$ cat src/rtl/booth_mult32_pkg.sv
// Shared types and constants for the radix-2 Booth sequential multiplier.
package booth_mult32_pkg;

  typedef enum logic [1:0] {
    IDLE = 2'd0,
    RUN  = 2'd1,
    DONE = 2'd2
  } state_t;

  typedef enum logic [1:0] {
    PASS = 2'd0,
    ADD  = 2'd1,
    SUB  = 2'd2
  } booth_op_t;

  localparam logic [5:0] ITER_LAST = 6'd31;

  // Radix-2 Booth recoding of {Q[0], q_1}.
  function automatic booth_op_t booth_recode(input logic q0, input logic q_1);
    booth_op_t op;
    case ({q0, q_1})
      2'b01:   op = ADD;
      2'b10:   op = SUB;
      default: op = PASS;
    endcase
    return op;
  endfunction

endpackage

$ cat src/rtl/cbadder32.sv
// 32-bit carry-bypass adder: 4-bit ripple blocks whose carry-in skips the
// block when every bit position propagates.
module cbadder32 (
  input  logic [31:0] a,
  input  logic [31:0] b,
  input  logic        cin,
  output logic [31:0] sum,
  output logic        cout
);

  logic        c;
  logic        rc;
  logic        p;
  logic        p_all;
  int unsigned idx;

  always_comb begin
    c     = cin;
    rc    = 1'b0;
    p     = 1'b0;
    p_all = 1'b0;
    idx   = 0;
    sum   = '0;
    for (int unsigned blk = 0; blk < 8; blk++) begin
      rc    = c;
      p_all = 1'b1;
      for (int unsigned i = 0; i < 4; i++) begin
        idx      = blk * 4 + i;
        p        = a[idx] ^ b[idx];
        sum[idx] = p ^ rc;
        rc       = (a[idx] & b[idx]) | (p & rc);
        p_all    = p_all & p;
      end
      // Full-propagate block: forward the incoming carry directly.
      c = p_all ? c : rc;
    end
    cout = c;
  end

endmodule

$ cat src/rtl/booth_mult32.sv
// Sequential signed 32x32->64 radix-2 Booth multiplier, one iteration per
// cycle through a single cbadder32.
module booth_mult32
  import booth_mult32_pkg::*;
(
  input  logic        clk,
  input  logic        rst_n,
  input  logic        start,
  input  logic [31:0] a,
  input  logic [31:0] b,
  output logic        busy,
  output logic        done,
  output logic [63:0] product
);

  state_t      state, state_nxt;
  booth_op_t   op;
  logic [31:0] m;
  logic [32:0] acc;
  logic [31:0] q;
  logic        q_1;
  logic [5:0]  cnt;

  logic [31:0] bop;
  logic        add_cin;
  logic [31:0] sum;
  logic        cout;
  logic        s32;
  logic        accept;

  assign accept = start && ((state == IDLE) || (state == DONE));

  always_comb begin
    op      = booth_recode(q[0], q_1);
    bop     = '0;
    add_cin = 1'b0;
    case (op)
      ADD: begin
        bop = m;
      end
      SUB: begin
        bop     = ~m;
        add_cin = 1'b1;
      end
      default: ;
    endcase
  end

  cbadder32 u_add (
    .a    (acc[31:0]),
    .b    (bop),
    .cin  (add_cin),
    .sum  (sum),
    .cout (cout)
  );

  // 33rd sum bit: sign-extended operands give a sign bit of a ^ b ^ carry.
  assign s32 = acc[32] ^ bop[31] ^ cout;

  always_comb begin
    state_nxt = state;
    case (state)
      IDLE:    if (start) state_nxt = RUN;
      RUN:     if (cnt == ITER_LAST) state_nxt = DONE;
      DONE:    state_nxt = start ? RUN : IDLE;
      default: state_nxt = IDLE;
    endcase
  end

  always_ff @(posedge clk or negedge rst_n) begin
    if (!rst_n) begin
      state <= IDLE;
      m     <= '0;
      acc   <= '0;
      q     <= '0;
      q_1   <= 1'b0;
      cnt   <= '0;
    end else begin
      state <= state_nxt;
      if (accept) begin
        m   <= a;
        q   <= b;
        acc <= '0;
        q_1 <= 1'b0;
        cnt <= '0;
      end else if (state == RUN) begin
        acc <= {s32, s32, sum[31:1]};
        q   <= {sum[0], q[31:1]};
        q_1 <= q[0];
        cnt <= cnt + 6'd1;
      end
    end
  end

  assign busy    = (state == RUN);
  assign done    = (state == DONE);
  assign product = {acc[31:0], q};

endmodule

$ cat config.mk
export PLATFORM = asap7
export DESIGN_NAME = booth_mult32
export DESIGN_NICKNAME = d
export VERILOG_FILES = /design/src/rtl/booth_mult32_pkg.sv /design/src/rtl/cbadder32.sv /design/src/rtl/booth_mult32.sv
export SDC_FILE = /design/constraint.sdc
export NUM_CORES = 1
export LEC_CHECK = 0
export BUFFER_PORTS_ARGS = -buffer_cell BUFx3_ASAP7_75t_R
export CAP_MARGIN = 5
export CORE_MARGIN = 0.75
export CORE_UTILIZATION = 42
export CORNER = TC
export CTS_BUF_LIST = BUFx8_ASAP7_75t_R
export CTS_CLUSTER_DIAMETER = 20
export DETAILED_ROUTE_END_ITERATION = 10
export SYNTH_ARGS = -nofsm -noshare
export SYNTH_HDL_FRONTEND = slang
export SYNTH_SLANG_ARGS = --single-unit
$ cat constraint.sdc
# times in ps, capacitances in fF
create_clock -name clk -period 3660 [get_ports clk]
set_input_delay 0 -clock clk [delete_from_list [all_inputs] [get_ports clk]]
set_output_delay 0 -clock clk [all_outputs]
set_load 5 [all_outputs]
==> metrics.csv, run 1 <==
stage,metric,value,unit
die,core_area,200,um^2
placement,dp_hpwl,1200,um
die,fp.dieH,15.8,um
power,power_leakage,77.1,nW
cts,cts_made_buffers,9,
synth,avgSynthCellArea,0.141,um^2
cts,cts.sinks,105,
timing,layout_setup_ws,2005,ps
layout,fin_nets,1075,
detailed_routing,drt-total-wl,1880,um
cts,clk_pin_slew,21,ps
synth,yosys-top-cells-area,"DFFASRHQNx1, OA21x2, FAx1",
detailed_routing,vias,6907,
synth,ys_seq_area_share,46.4,%
worst_setup_path,cp-end-kind,register,
placement,place.gp.congestion,0.558,
layout,drive_above_1_share,39.8,%
cts,cts-root-buf,BUFx8,
power,clock_power_share,7.6,%
die,die_area,250,um^2
timing,tightest_slew,197,ps
worst_setup_path,crit_type,reg -> reg,
detailed_routing,firstDrtPassIters,5,
detailed_routing,drcViolationCount,0,
detailed_routing,ant_nets,0,
cts,cts_max_level,3,
power,power_switching,0.000113,W
detailed_routing,wl_per_cell,1.73,um
power,p_int,0.000157,W
synth,synth_top_area_share,46.4,%
synth,ys_ff_latch,105,
power,comb_power_share,63.9,%
synth,synth_cell_types,30,
timing,timing.setup.tns,0,ps
detailed_routing,drt_iter0_markers,168,
timing,rsz0062_at_grt,false,
cts,clockBufferDepth,2,
placement,pre_cts_ws,1999,ps
cts,clk_latency,57,ps
power,switching_share,41.9,%
synth,yosys.area.top_type,DFFASRHQNx1,
timing,skew,4.73,ps
die,fp.dieW,15.8,um
worst_setup_path,crit_required,3700,ps
grt,grt_max_degree,67,
worst_setup_path,critPathMaxFanout,26,
grt,track_usage,9.66,%
worst_setup_path,crit_slowest_cell,AND2x2,
timing,setup_viol,0,
timing,drv_slew,0,
layout,area_growth,34.0,%
run_status,status,"finished, final reports clean",
die,start_util,42.9,%
worst_setup_path,worstSetupStartpointType,register,
timing,hold_viol_final,0,
timing,timing.fmax,604,MHz
worst_setup_path,cp.arrival,1695,ps
job,max_cap_viol_count,0,
timing,finalCritPeriodShare,45.2,%
placement,io_buffers,132,
synth,ys_warn_count,1,
cts,cts_tree,built,
timing,slew_headroom,38.5,%
timing,finalCriticalPeriod,1655,ps
power,irDropWorstVdd,0.592,mV
grt,grt_pass1_wl,3190,um
die,rows,52,
layout,diodes,0,
grt,grt_pass1_vias,7070,
power,seq_power_share,28.4,%
grt,grt_overflow,0,
min_path,hold_class,in -> async,
synth,synthCells,608,
power,p_per_area,2350,mW/mm^2
detailed_routing,via_per_inst,6.37,
die,io_pins,133,
timing,timing.hold.ws,4.45,ps
worst_setup_path,cpPeakStageDelay,87,ps
synth,syn-cell-area,85.9,um^2
-- cell usage after synthesis --
cell	number
AO32x1	35
AND2x2	3
NAND2x1	34
OA211x2	1
AOI21x1	1
AO21x1	70
AND3x4	1
AND3x1	31
XOR2x2	1
OA21x2	64
NAND3x1	1
FAx1	31
INVx1	99
BUFx2	29
DFFASRHQNx1	105
BUFx12f	1
BUFx3	4
OA22x2	1
INVx2	4
OR3x1	39
OR4x1	2
BUFx4f	1
NAND2x2	2
BUFx6f	8
OAI21x1	3
TIEHIx1	1
INVx4	1
AO221x1	1
AND2x4	1
NOR2x1	33
-- power by group through the flow --
stage / logic, W / registers, W / clock network (W)
after floorplan: 0.000141 / 0.0000757 / 0
after detailed placement: 0.000164 / 0.0000778 / 0
after CTS: 0.000173 / 0.0000770 / 0.0000211
after global routing: 0.000182 / 0.0000781 / 0.0000220
final: 0.000173 / 0.0000768 / 0.0000206
after global placement: 0.000163 / 0.0000776 / 0
-- cell type report --
cell class,count,area (um^2)
clock inverters,6,0.437
well taps,104,3.03
flip-flops and latches,105,39.8
multi-input cells,355,37.4
tie cells,105,4.59
inverters,104,4.65
clock buffers,9,1.57
fillers,1060,85.1
repair buffers,297,23.6
-- critical path, delay by kind of cell (launching register included) --
| family | cells | cell delay (ps) |
|---|---|---|
| compound gates | 1 | 25 |
| buf+inv | 32 | 627 |
| fa+ha+maj | 31 | 758 |
| flops | 1 | 73 |
| xor+xnor | 1 | 36 |
| simple gates | 2 | 104 |
-- layer usage --
metal	wire length, um	part of all wire (%)	global-route usage [%]
M7	0	0	0
M6	0	0	0
M5	51	2.7	2.23
M4	168	9.0	2.97
M3	971	52	20.9
M2	684	36	20.9
-- layout by cell type (no fill, tap or decap) --
cell,synthesis,layout
BUFx2,29,161
BUFx3,4,136
DFFASRHQNx1,105,105
TIEHIx1,1,105
INVx1,99,100
AO21x1,70,70
OA21x2,64,64
OR3x1,39,39
AO32x1,35,35
NAND2x1,34,34
NOR2x1,33,33
AND3x1,31,31
FAx1,31,31
BUFx8,0,9
INVx2,4,5
INVx4,1,4
AND2x2,3,3
OAI21x1,3,3
NAND2x2,2,2
OR4x1,2,2
AND2x4,1,1
AO221x1,1,1
XOR2x2,1,1
NAND3x1,1,1
OA211x2,1,1
AOI21x1,1,1
AND3x4,1,1
OA22x2,1,1
INVx3,0,1
-- sequential cells by signal, summed over array words and instances (netlist names) --
name / flops
m: 32
state: 2
cnt: 6
q: 32
acc: 32
q_1: 1
-- logic make-up after synthesis --
group / synth area share [%]
xor gates and xnor gates: 0.187
and+or+nand+nor: 15.4
buffers and inverters: 10.1
adders and majority gates: 7.37
DFF: 46.4
AOI/OAI and AO/OA: 20.5
other: 0.0509
-- per-stage QoR --
step / util, % / area, um^2 / total power, W / std cells
finish: 57.5 / 115 / 0.000270 / 1085
global route: 57.5 / 115 / 0.000282 / 1085
CTS: 57.5 / 115 / 0.000271 / 1085
detailed placement: 50.6 / 101 / 0.000242 / 909
global placement: 50.6 / 101 / 0.000241 / 909
floorplan: - / 90.4 / 0.000216 / 712
-- path summary, 6_finish.rpt --
path	startpoint	end	slack [ps]	cells after the start
setup / recovery	q[0]$_DFFE_PN0P_	acc[30]$_DFFE_PN0P_	2005	67
hold / removal	rst_n	acc[3]$_DFFE_PN0P_	4	3
setup reg to reg	q[0]$_DFFE_PN0P_	acc[30]$_DFFE_PN0P_	2005	67
hold reg to reg	cnt[2]$_DFFE_PN0P_	cnt[2]$_DFFE_PN0P_	63	1
max in group asynchronous	rst_n	m[27]$_DFFE_PN0P_	3604	3
min in group clk	b[12]	q[12]$_DFFE_PN0P_	5	5
-- timing repair --
item,in CTS,in global routing
setup buffers,0,0
resized for setup,0,0
hold endpoints to repair,106,0
hold buffers,161,0
Power figures use the tool's default switching activity.
==> inputs of run 2 (changes only) <==
clock period = 1595 ps   (was 3660 ps; I/O delays follow)
==> run 2 against run 1 <==
- clock power grew 150%
- cell count grew 0.92%
- combinational power grew 130%
- global-route usage shrank 0.14 points
- wire length shrank 1.0%
- die area is the same
- maximum frequency grew 8.3%
- setup slack lost 1900 ps
- critical path type unchanged
- largest cell class unchanged
==> metrics.csv, run 2 (synthesis gave the netlist of run 1 again) <==
stage,metric,value,unit,change
run_status,status,"finished, final reports clean",,unchanged
layout,area_growth,35.4,%,was 34.0%
worst_setup_path,ff2ff_setup_slack,67,ps,was 2005 ps
detailed_routing,ant_nets,0,,unchanged
timing,rsz0062_at_grt,true,,was false
grt,grt_overflow,0,,unchanged
worst_setup_path,worstSetupStartpointType,register,,unchanged
timing,finalCriticalPeriod,1528,ps,was 1655 ps
detailed_routing,vias,6949,,was 6907
worst_setup_path,crit_type,reg -> reg,,unchanged
cts,cts_made_buffers,9,,unchanged
grt,track_usage,9.52,%,was 9.66%
detailed_routing,via_per_inst,6.35,,was 6.37
detailed_routing,wl_per_cell,1.70,um,was 1.73 um
worst_setup_path,cp-end-kind,register,,unchanged
cts,clk_latency,56,ps,was 57 ps
min_path,hold_class,in -> reg,,was in -> async
timing,tightest_slew,224,ps,was 197 ps
cts,cts_max_level,3,,unchanged
power,irDropWorstVdd,1.20,mV,was 0.592 mV
timing,setup_viol,0,,unchanged
die,fp.dieW,15.8,um,unchanged
placement,pre_cts_ws,27.6,ps,was 1999 ps
power,comb_power_share,63.9,%,about the same
die,core_area,200,um^2,unchanged
timing,timing.fmax,655,MHz,was 604 MHz
cts,cts.sinks,105,,unchanged
power,p_per_area,5420,mW/mm^2,was 2350 mW/mm^2
worst_setup_path,path_common_cell,FAx1,,
layout,top_regs,"acc: 32 flops, m: 32 flops, q: 32 flops",,unchanged
worst_setup_path,crit_start,q_1$_DFFE_PN0P_,,was q[0]$_DFFE_PN0P_
placement,dp.cells,912,,was 909
power,seq_power_share,28.0,%,was 28.4%
layout,final_cells,1095,,was 1085
detailed_routing,drcViolationCount,0,,unchanged
layout,stdcell_area,116,um^2,was 115 um^2
power,power,0.000630,W,was 0.000270 W
worst_setup_path,cp.arrival,1567,ps,was 1695 ps
worst_setup_path,critPathMaxFanout,5,,was 26
die,die_area,250,um^2,unchanged
grt,grt_pass1_wl,3140,um,was 3190 um
die,rows,52,,unchanged
job,max_cap_viol_count,0,,unchanged
placement,dp_hpwl,1210,um,was 1200 um
worst_setup_path,regToRegEndpoint,acc[30]$_DFFE_PN0P_,,unchanged
timing,timing.hold.ws,6.32,ps,was 4.45 ps
min_path,whs_path_depth,5,,
placement,dpl-instance-area,102,um^2,was 101 um^2
detailed_routing,drt-total-wl,1860,um,was 1880 um
power,power_leakage,78.7,nW,was 77.1 nW
timing,skew,3.99,ps,was 4.73 ps
timing,finalCritPeriodShare,95.8,%,was 45.2%
placement,io_buffers,132,,unchanged
timing,layout_setup_ws,67.1,ps,was 2005 ps
die,fp.dieH,15.8,um,unchanged
cts,cts_tree,built,,unchanged
layout,final_cell_mix,"BUFx2, BUFx3, DFFASRHQNx1, TIEHIx1, INVx1",,unchanged
power,p_int,0.000369,W,was 0.000157 W
timing,hold_viol_final,0,,unchanged
cts,clockBufferDepth,2,,unchanged
grt,grt_max_degree,74,,was 67
power,clock_power_share,8.1,%,was 7.6%
detailed_routing,firstDrtPassIters,4,,was 5
grt,grt_pass1_vias,6924,,was 7070
power,switching_share,41.5,%,was 41.9%
cts,cts-root-buf,BUFx8,,unchanged
worst_setup_path,r2r_cells,68,,was 67
worst_setup_path,crit_required,1634,ps,was 3700 ps
die,start_util,42.9,%,unchanged
power,power_switching,0.000261,W,was 0.000113 W
placement,place.gp.congestion,0.565,,was 0.558
die,io_pins,133,,unchanged
timing,slew_headroom,29.9,%,was 38.5%
layout,nFillCells,1080,,was 1060
layout,fin_nets,1085,,was 1075
detailed_routing,drt_iter0_markers,109,,was 168
layout,diodes,0,,unchanged
layout,drive_above_1_share,40.5,%,was 39.8%
worst_setup_path,endpoint,acc[30]$_DFFE_PN0P_,,unchanged
cts,clk_pin_slew,21,ps,about the same
worst_setup_path,cpPeakStageDelay,69,ps,was 87 ps
timing,drv_slew,0,,unchanged
worst_setup_path,crit_slowest_cell,DFFASRHQNx1,,was AND2x2
layout,layout_commonest_cell,BUFx2,,unchanged
worst_setup_path,rr_startpoint,q_1$_DFFE_PN0P_,,was q[0]$_DFFE_PN0P_
-- run 2: cell types whose count changed in the layout (fill, tap and decap cells not counted), sizes merged --
| cell | before | now |
|---|---|---|
| BUF | 306 | 318 |
| INV | 110 | 108 |
-- run 2: per-stage QoR --
stage          TNS (ps)  util, %
2_1_floorplan         0        -
3_3_place_gp          0     50.8
3_5_place_dp          0     50.8
4_1_cts               0     57.8
5_1_grt           -43.9     58.1
6_report              0     58.1
-- run 2: cell type report --
type                    count  area [um^2]  share of cell area, %
multi-input cells         355         37.4                   32.2
well taps                 104         3.03                   2.61
clock inverters             4        0.335                  0.288
repair buffers            307         24.5                   21.1
inverters                 104         4.65                   4.00
clock buffers              11         1.92                   1.66
tie cells                 105         4.59                   3.95
flip-flops and latches    105         39.8                   34.2
-- run 2: what timing repair did --
action	CTS	global route
setup endpoints to repair	0	3
endpoints found under the hold margin	96	0
setup buffers	0	6
hold buffers	162	0
gates resized for setup	0	2
-- run 2: worst min path at each step --
stage / start / endpoint / slack (ps)
after floorplan: rst_n / acc[0]$_DFFE_PN0P_ / -21
after global placement: rst_n / m[7]$_DFFE_PN0P_ / 16
after detailed placement: rst_n / acc[6]$_DFFE_PN0P_ / 17
after CTS: b[17] / q[17]$_DFFE_PN0P_ / 4
after global routing: b[19] / q[19]$_DFFE_PN0P_ / 4
final: b[18] / q[18]$_DFFE_PN0P_ / 6
-- run 2: metal layers --
metal / track usage (%) / routed length [um] / part of all wire (%)
M2: 20.8 / 665 / 36
M3: 20.3 / 965 / 52
M4: 2.95 / 170 / 9.2
M5: 2.34 / 56 / 3.0
M6: 0 / 0 / 0
M7: 0 / 0 / 0
-- run 2: worst max-delay path, delay by kind of cell, from the launching register on --
family          cells  cell delay [ps]
compound gates      2               44
simple gates        3               47
buf+inv            31              572
xor+xnor            1               35
fa+ha+maj          31              740
flops               1               69
-- run 2: power by group through the flow --
stage / Combinational (W) / Clock [W] / Sequential (W)
after CTS: 0.000399 / 0.0000524 / 0.000176
after global placement: 0.000376 / 0 / 0.000178
final: 0.000402 / 0.0000513 / 0.000176
after global routing: 0.000422 / 0.0000545 / 0.000179
after floorplan: 0.000323 / 0 / 0.000174
after detailed placement: 0.000380 / 0 / 0.000178
==> inputs of run 3 (changes only) <==
CORE_MARGIN = 1.5   (was 0.75)
==> run 3 against run 2 <==
- sequential cell count unchanged
- sequential share of layout area hardly changed
- clock skew up 0.36 ps
- clock-buffer cell count is 1 higher
- sequential power barely moved
- hold slack better by 0.16 ps
- critical path type unchanged
- critical endpoint unchanged
- largest cell class unchanged
==> metrics.csv, run 3 (synthesis gave the netlist of run 1 again) <==
stage,metric,value,unit,change
grt,grt_pass1_wl,3170,um,was 3140 um
grt,grt_overflow,0,,unchanged
detailed_routing,drcViolationCount,0,,unchanged
worst_setup_path,regToRegEndpoint,acc[30]$_DFFE_PN0P_,,unchanged
power,power_switching,0.000260,W,was 0.000261 W
detailed_routing,via_per_inst,6.42,,was 6.35
timing,finalCritPeriodShare,95.1,%,was 95.8%
cts,clk_pin_slew,20,ps,was 21 ps
power,clock_power_share,8.2,%,was 8.1%
grt,use_m3,16.2,%,was 20.3%
detailed_routing,vias,7028,,was 6949
cts,cts-root-buf,BUFx8,,unchanged
die,fp.dieW,17.3,um,was 15.8 um
die,core_area,200,um^2,unchanged
cts,clockBufferDepth,2,,unchanged
die,io_pins,133,,unchanged
worst_setup_path,crit_type,reg -> reg,,unchanged
worst_setup_path,cp.arrival,1554,ps,was 1567 ps
detailed_routing,wl_per_cell,1.78,um,was 1.70 um
detailed_routing,drt-total-wl,1940,um,was 1860 um
timing,slew_headroom,30.8,%,was 29.9%
worst_setup_path,r2r_cells,68,,unchanged
grt,track_usage,7.90,%,was 9.52%
detailed_routing,drt_iter0_markers,138,,was 109
timing,timing.fmax,659,MHz,was 655 MHz
job,max_cap_viol_count,0,,unchanged
worst_setup_path,cpPeakStageDelay,71,ps,was 69 ps
detailed_routing,firstDrtPassIters,4,,unchanged
die,fp.dieH,17.3,um,was 15.8 um
cts,cts_tree,built,,unchanged
detailed_routing,wl_m2,707,um,was 665 um
worst_setup_path,cp-end-kind,register,,unchanged
placement,pre_cts_ws,24.2,ps,was 27.6 ps
detailed_routing,ant_nets,0,,unchanged
power,seq_power_share,27.9,%,was 28.0%
grt,grt_max_degree,67,,was 74
timing,setup_viol,0,,unchanged
min_path,whs_path_depth,5,,unchanged
min_path,hold_start,b[17],,was b[18]
layout,fin_nets,1084,,was 1085
power,irDropWorstVdd,1.28,mV,was 1.20 mV
power,switching_share,41.3,%,was 41.5%
worst_setup_path,path_common_cell,FAx1,,unchanged
layout,final_cell_mix,"BUFx2, BUFx3, DFFASRHQNx1, TIEHIx1, INVx1",,unchanged
layout,drive_above_1_share,40.3,%,was 40.5%
cts,cts_made_buffers,9,,unchanged
layout,multi_input_area,37.4,um^2,unchanged
placement,place.gp.congestion,0.560,,was 0.565
layout,top_regs,"acc: 32 flops, m: 32 flops, q: 32 flops",,unchanged
die,start_util,42.9,%,unchanged
power,p_per_area,5420,mW/mm^2,about the same
timing,finalCriticalPeriod,1517,ps,was 1528 ps
min_path,min_to,q[17]$_DFFE_PN0P_,,was q[18]$_DFFE_PN0P_
min_path,hold_class,in -> reg,,unchanged
power,power_leakage,78.6,nW,was 78.7 nW
power,power,0.000629,W,was 0.000630 W
layout,diodes,0,,unchanged
cts,cts.sinks,105,,unchanged
power,p_int,0.000370,W,was 0.000369 W
timing,hold_viol_final,0,,unchanged
grt,grt_pass1_vias,6666,,was 6924
detailed_routing,wl_m4,196,um,was 170 um
run_status,status,"finished, final reports clean",,unchanged
power,comb_power_share,63.9,%,about the same
grt,use_m4,2.58,%,was 2.95%
layout,fin_util,58.1,%,about the same
grt,grt_busiest_layer,M2,,unchanged
die,rows,52,,unchanged
layout,area_growth,35.4,%,about the same
cts,cts_max_level,3,,unchanged
layout,seq_area,39.8,um^2,unchanged
worst_setup_path,crit_required,1632,ps,was 1634 ps
placement,dp_hpwl,1320,um,was 1210 um
layout,layout_commonest_cell,BUFx2,,unchanged
cts,clk_latency,56,ps,about the same
grt,use_m2,17.4,%,was 20.8%
timing,tightest_slew,221,ps,was 224 ps
timing,layout_setup_ws,78.0,ps,was 67.1 ps
timing,drv_slew,0,,unchanged
die,die_area,299,um^2,was 250 um^2
worst_setup_path,crit_slowest_cell,DFFASRHQNx1,,unchanged
worst_setup_path,worstSetupStartpointType,register,,unchanged
placement,io_buffers,132,,unchanged
timing,timing.setup.tns,0,ps,unchanged
worst_setup_path,ff2ff_setup_slack,78,ps,was 67 ps
layout,final_cells,1094,,was 1095
worst_setup_path,rr_startpoint,q[0]$_DFFE_PN0P_,,was q_1$_DFFE_PN0P_
detailed_routing,wl_m3,968,um,was 965 um
timing,rsz0062_at_grt,true,,unchanged
layout,nFillCells,1136,,was 1080
worst_setup_path,critPathMaxFanout,4,,was 5
timing,skew,4.36,ps,was 3.99 ps
placement,dp.cells,912,,unchanged
-- run 3: metal layers --
layer	part of all wire, %	up-vias
M7	0	-
M6	0	0
M5	3.7	0
M4	10	81
M3	50	466
M2	36	3888
M1	-	2593
-- run 3: through the flow --
step / instance area, um^2 / hold WS, ps
after global placement: 102 / 23.3
final: 116 / 6.48
after global routing: 116 / 4.19
after detailed placement: 102 / 23.4
after CTS: 116 / 5.26
after floorplan: 90.4 / -21.2
-- run 3: area by class of cell --
cell class | instances | share of cell area, %
multi-input combinational | 355 | 32.2
inverter | 104 | 4.00
clock inverter | 3 | 0.163
tap | 104 | 2.61
clock buffer | 12 | 1.81
tie | 105 | 3.95
timing repair buffer | 306 | 21.0
sequential | 105 | 34.2
-- run 3: what timing repair did --
item / in CTS / in global routing
setup buffers: 0 / 6
resized for setup: 0 / 2
hold buffers: 161 / 0
setup endpoints to repair: 0 / 3
endpoints found under the hold margin: 110 / 0
-- run 3: power groups by stage --
stage,sequential [W],clock (W),combinational [W]
2_1_floorplan,0.000174,0,0.000323
3_3_place_gp,0.000177,0,0.000377
3_5_place_dp,0.000178,0,0.000380
4_1_cts,0.000176,0.0000524,0.000399
5_1_grt,0.000178,0.0000546,0.000422
6_report,0.000175,0.0000517,0.000402
-- run 3: worst max path at each step --
stage / startpoint / to / slack, ps / cells after the start
floorplan: q[0]$_DFFE_PN0P_ / acc[30]$_DFFE_PN0P_ / 67 / 68
global placement: q[0]$_DFFE_PN0P_ / acc[30]$_DFFE_PN0P_ / 42 / 68
detailed placement: q[0]$_DFFE_PN0P_ / acc[30]$_DFFE_PN0P_ / 24 / 68
CTS: q[0]$_DFFE_PN0P_ / acc[30]$_DFFE_PN0P_ / 21 / 68
global route: q[0]$_DFFE_PN0P_ / acc[30]$_DFFE_PN0P_ / -14 / 68
finish: q[0]$_DFFE_PN0P_ / acc[30]$_DFFE_PN0P_ / 78 / 68
-- run 3: critical path, delay by kind of cell, from the launching register on --
family,cells,cell delay [ps]
AND/OR/NAND/NOR,3,49
AO/OA/AOI/OAI,2,44
buffers and inverters,31,558
XOR/XNOR,1,38
flip-flops,1,71
adder cells (fa/ha/maj),31,733
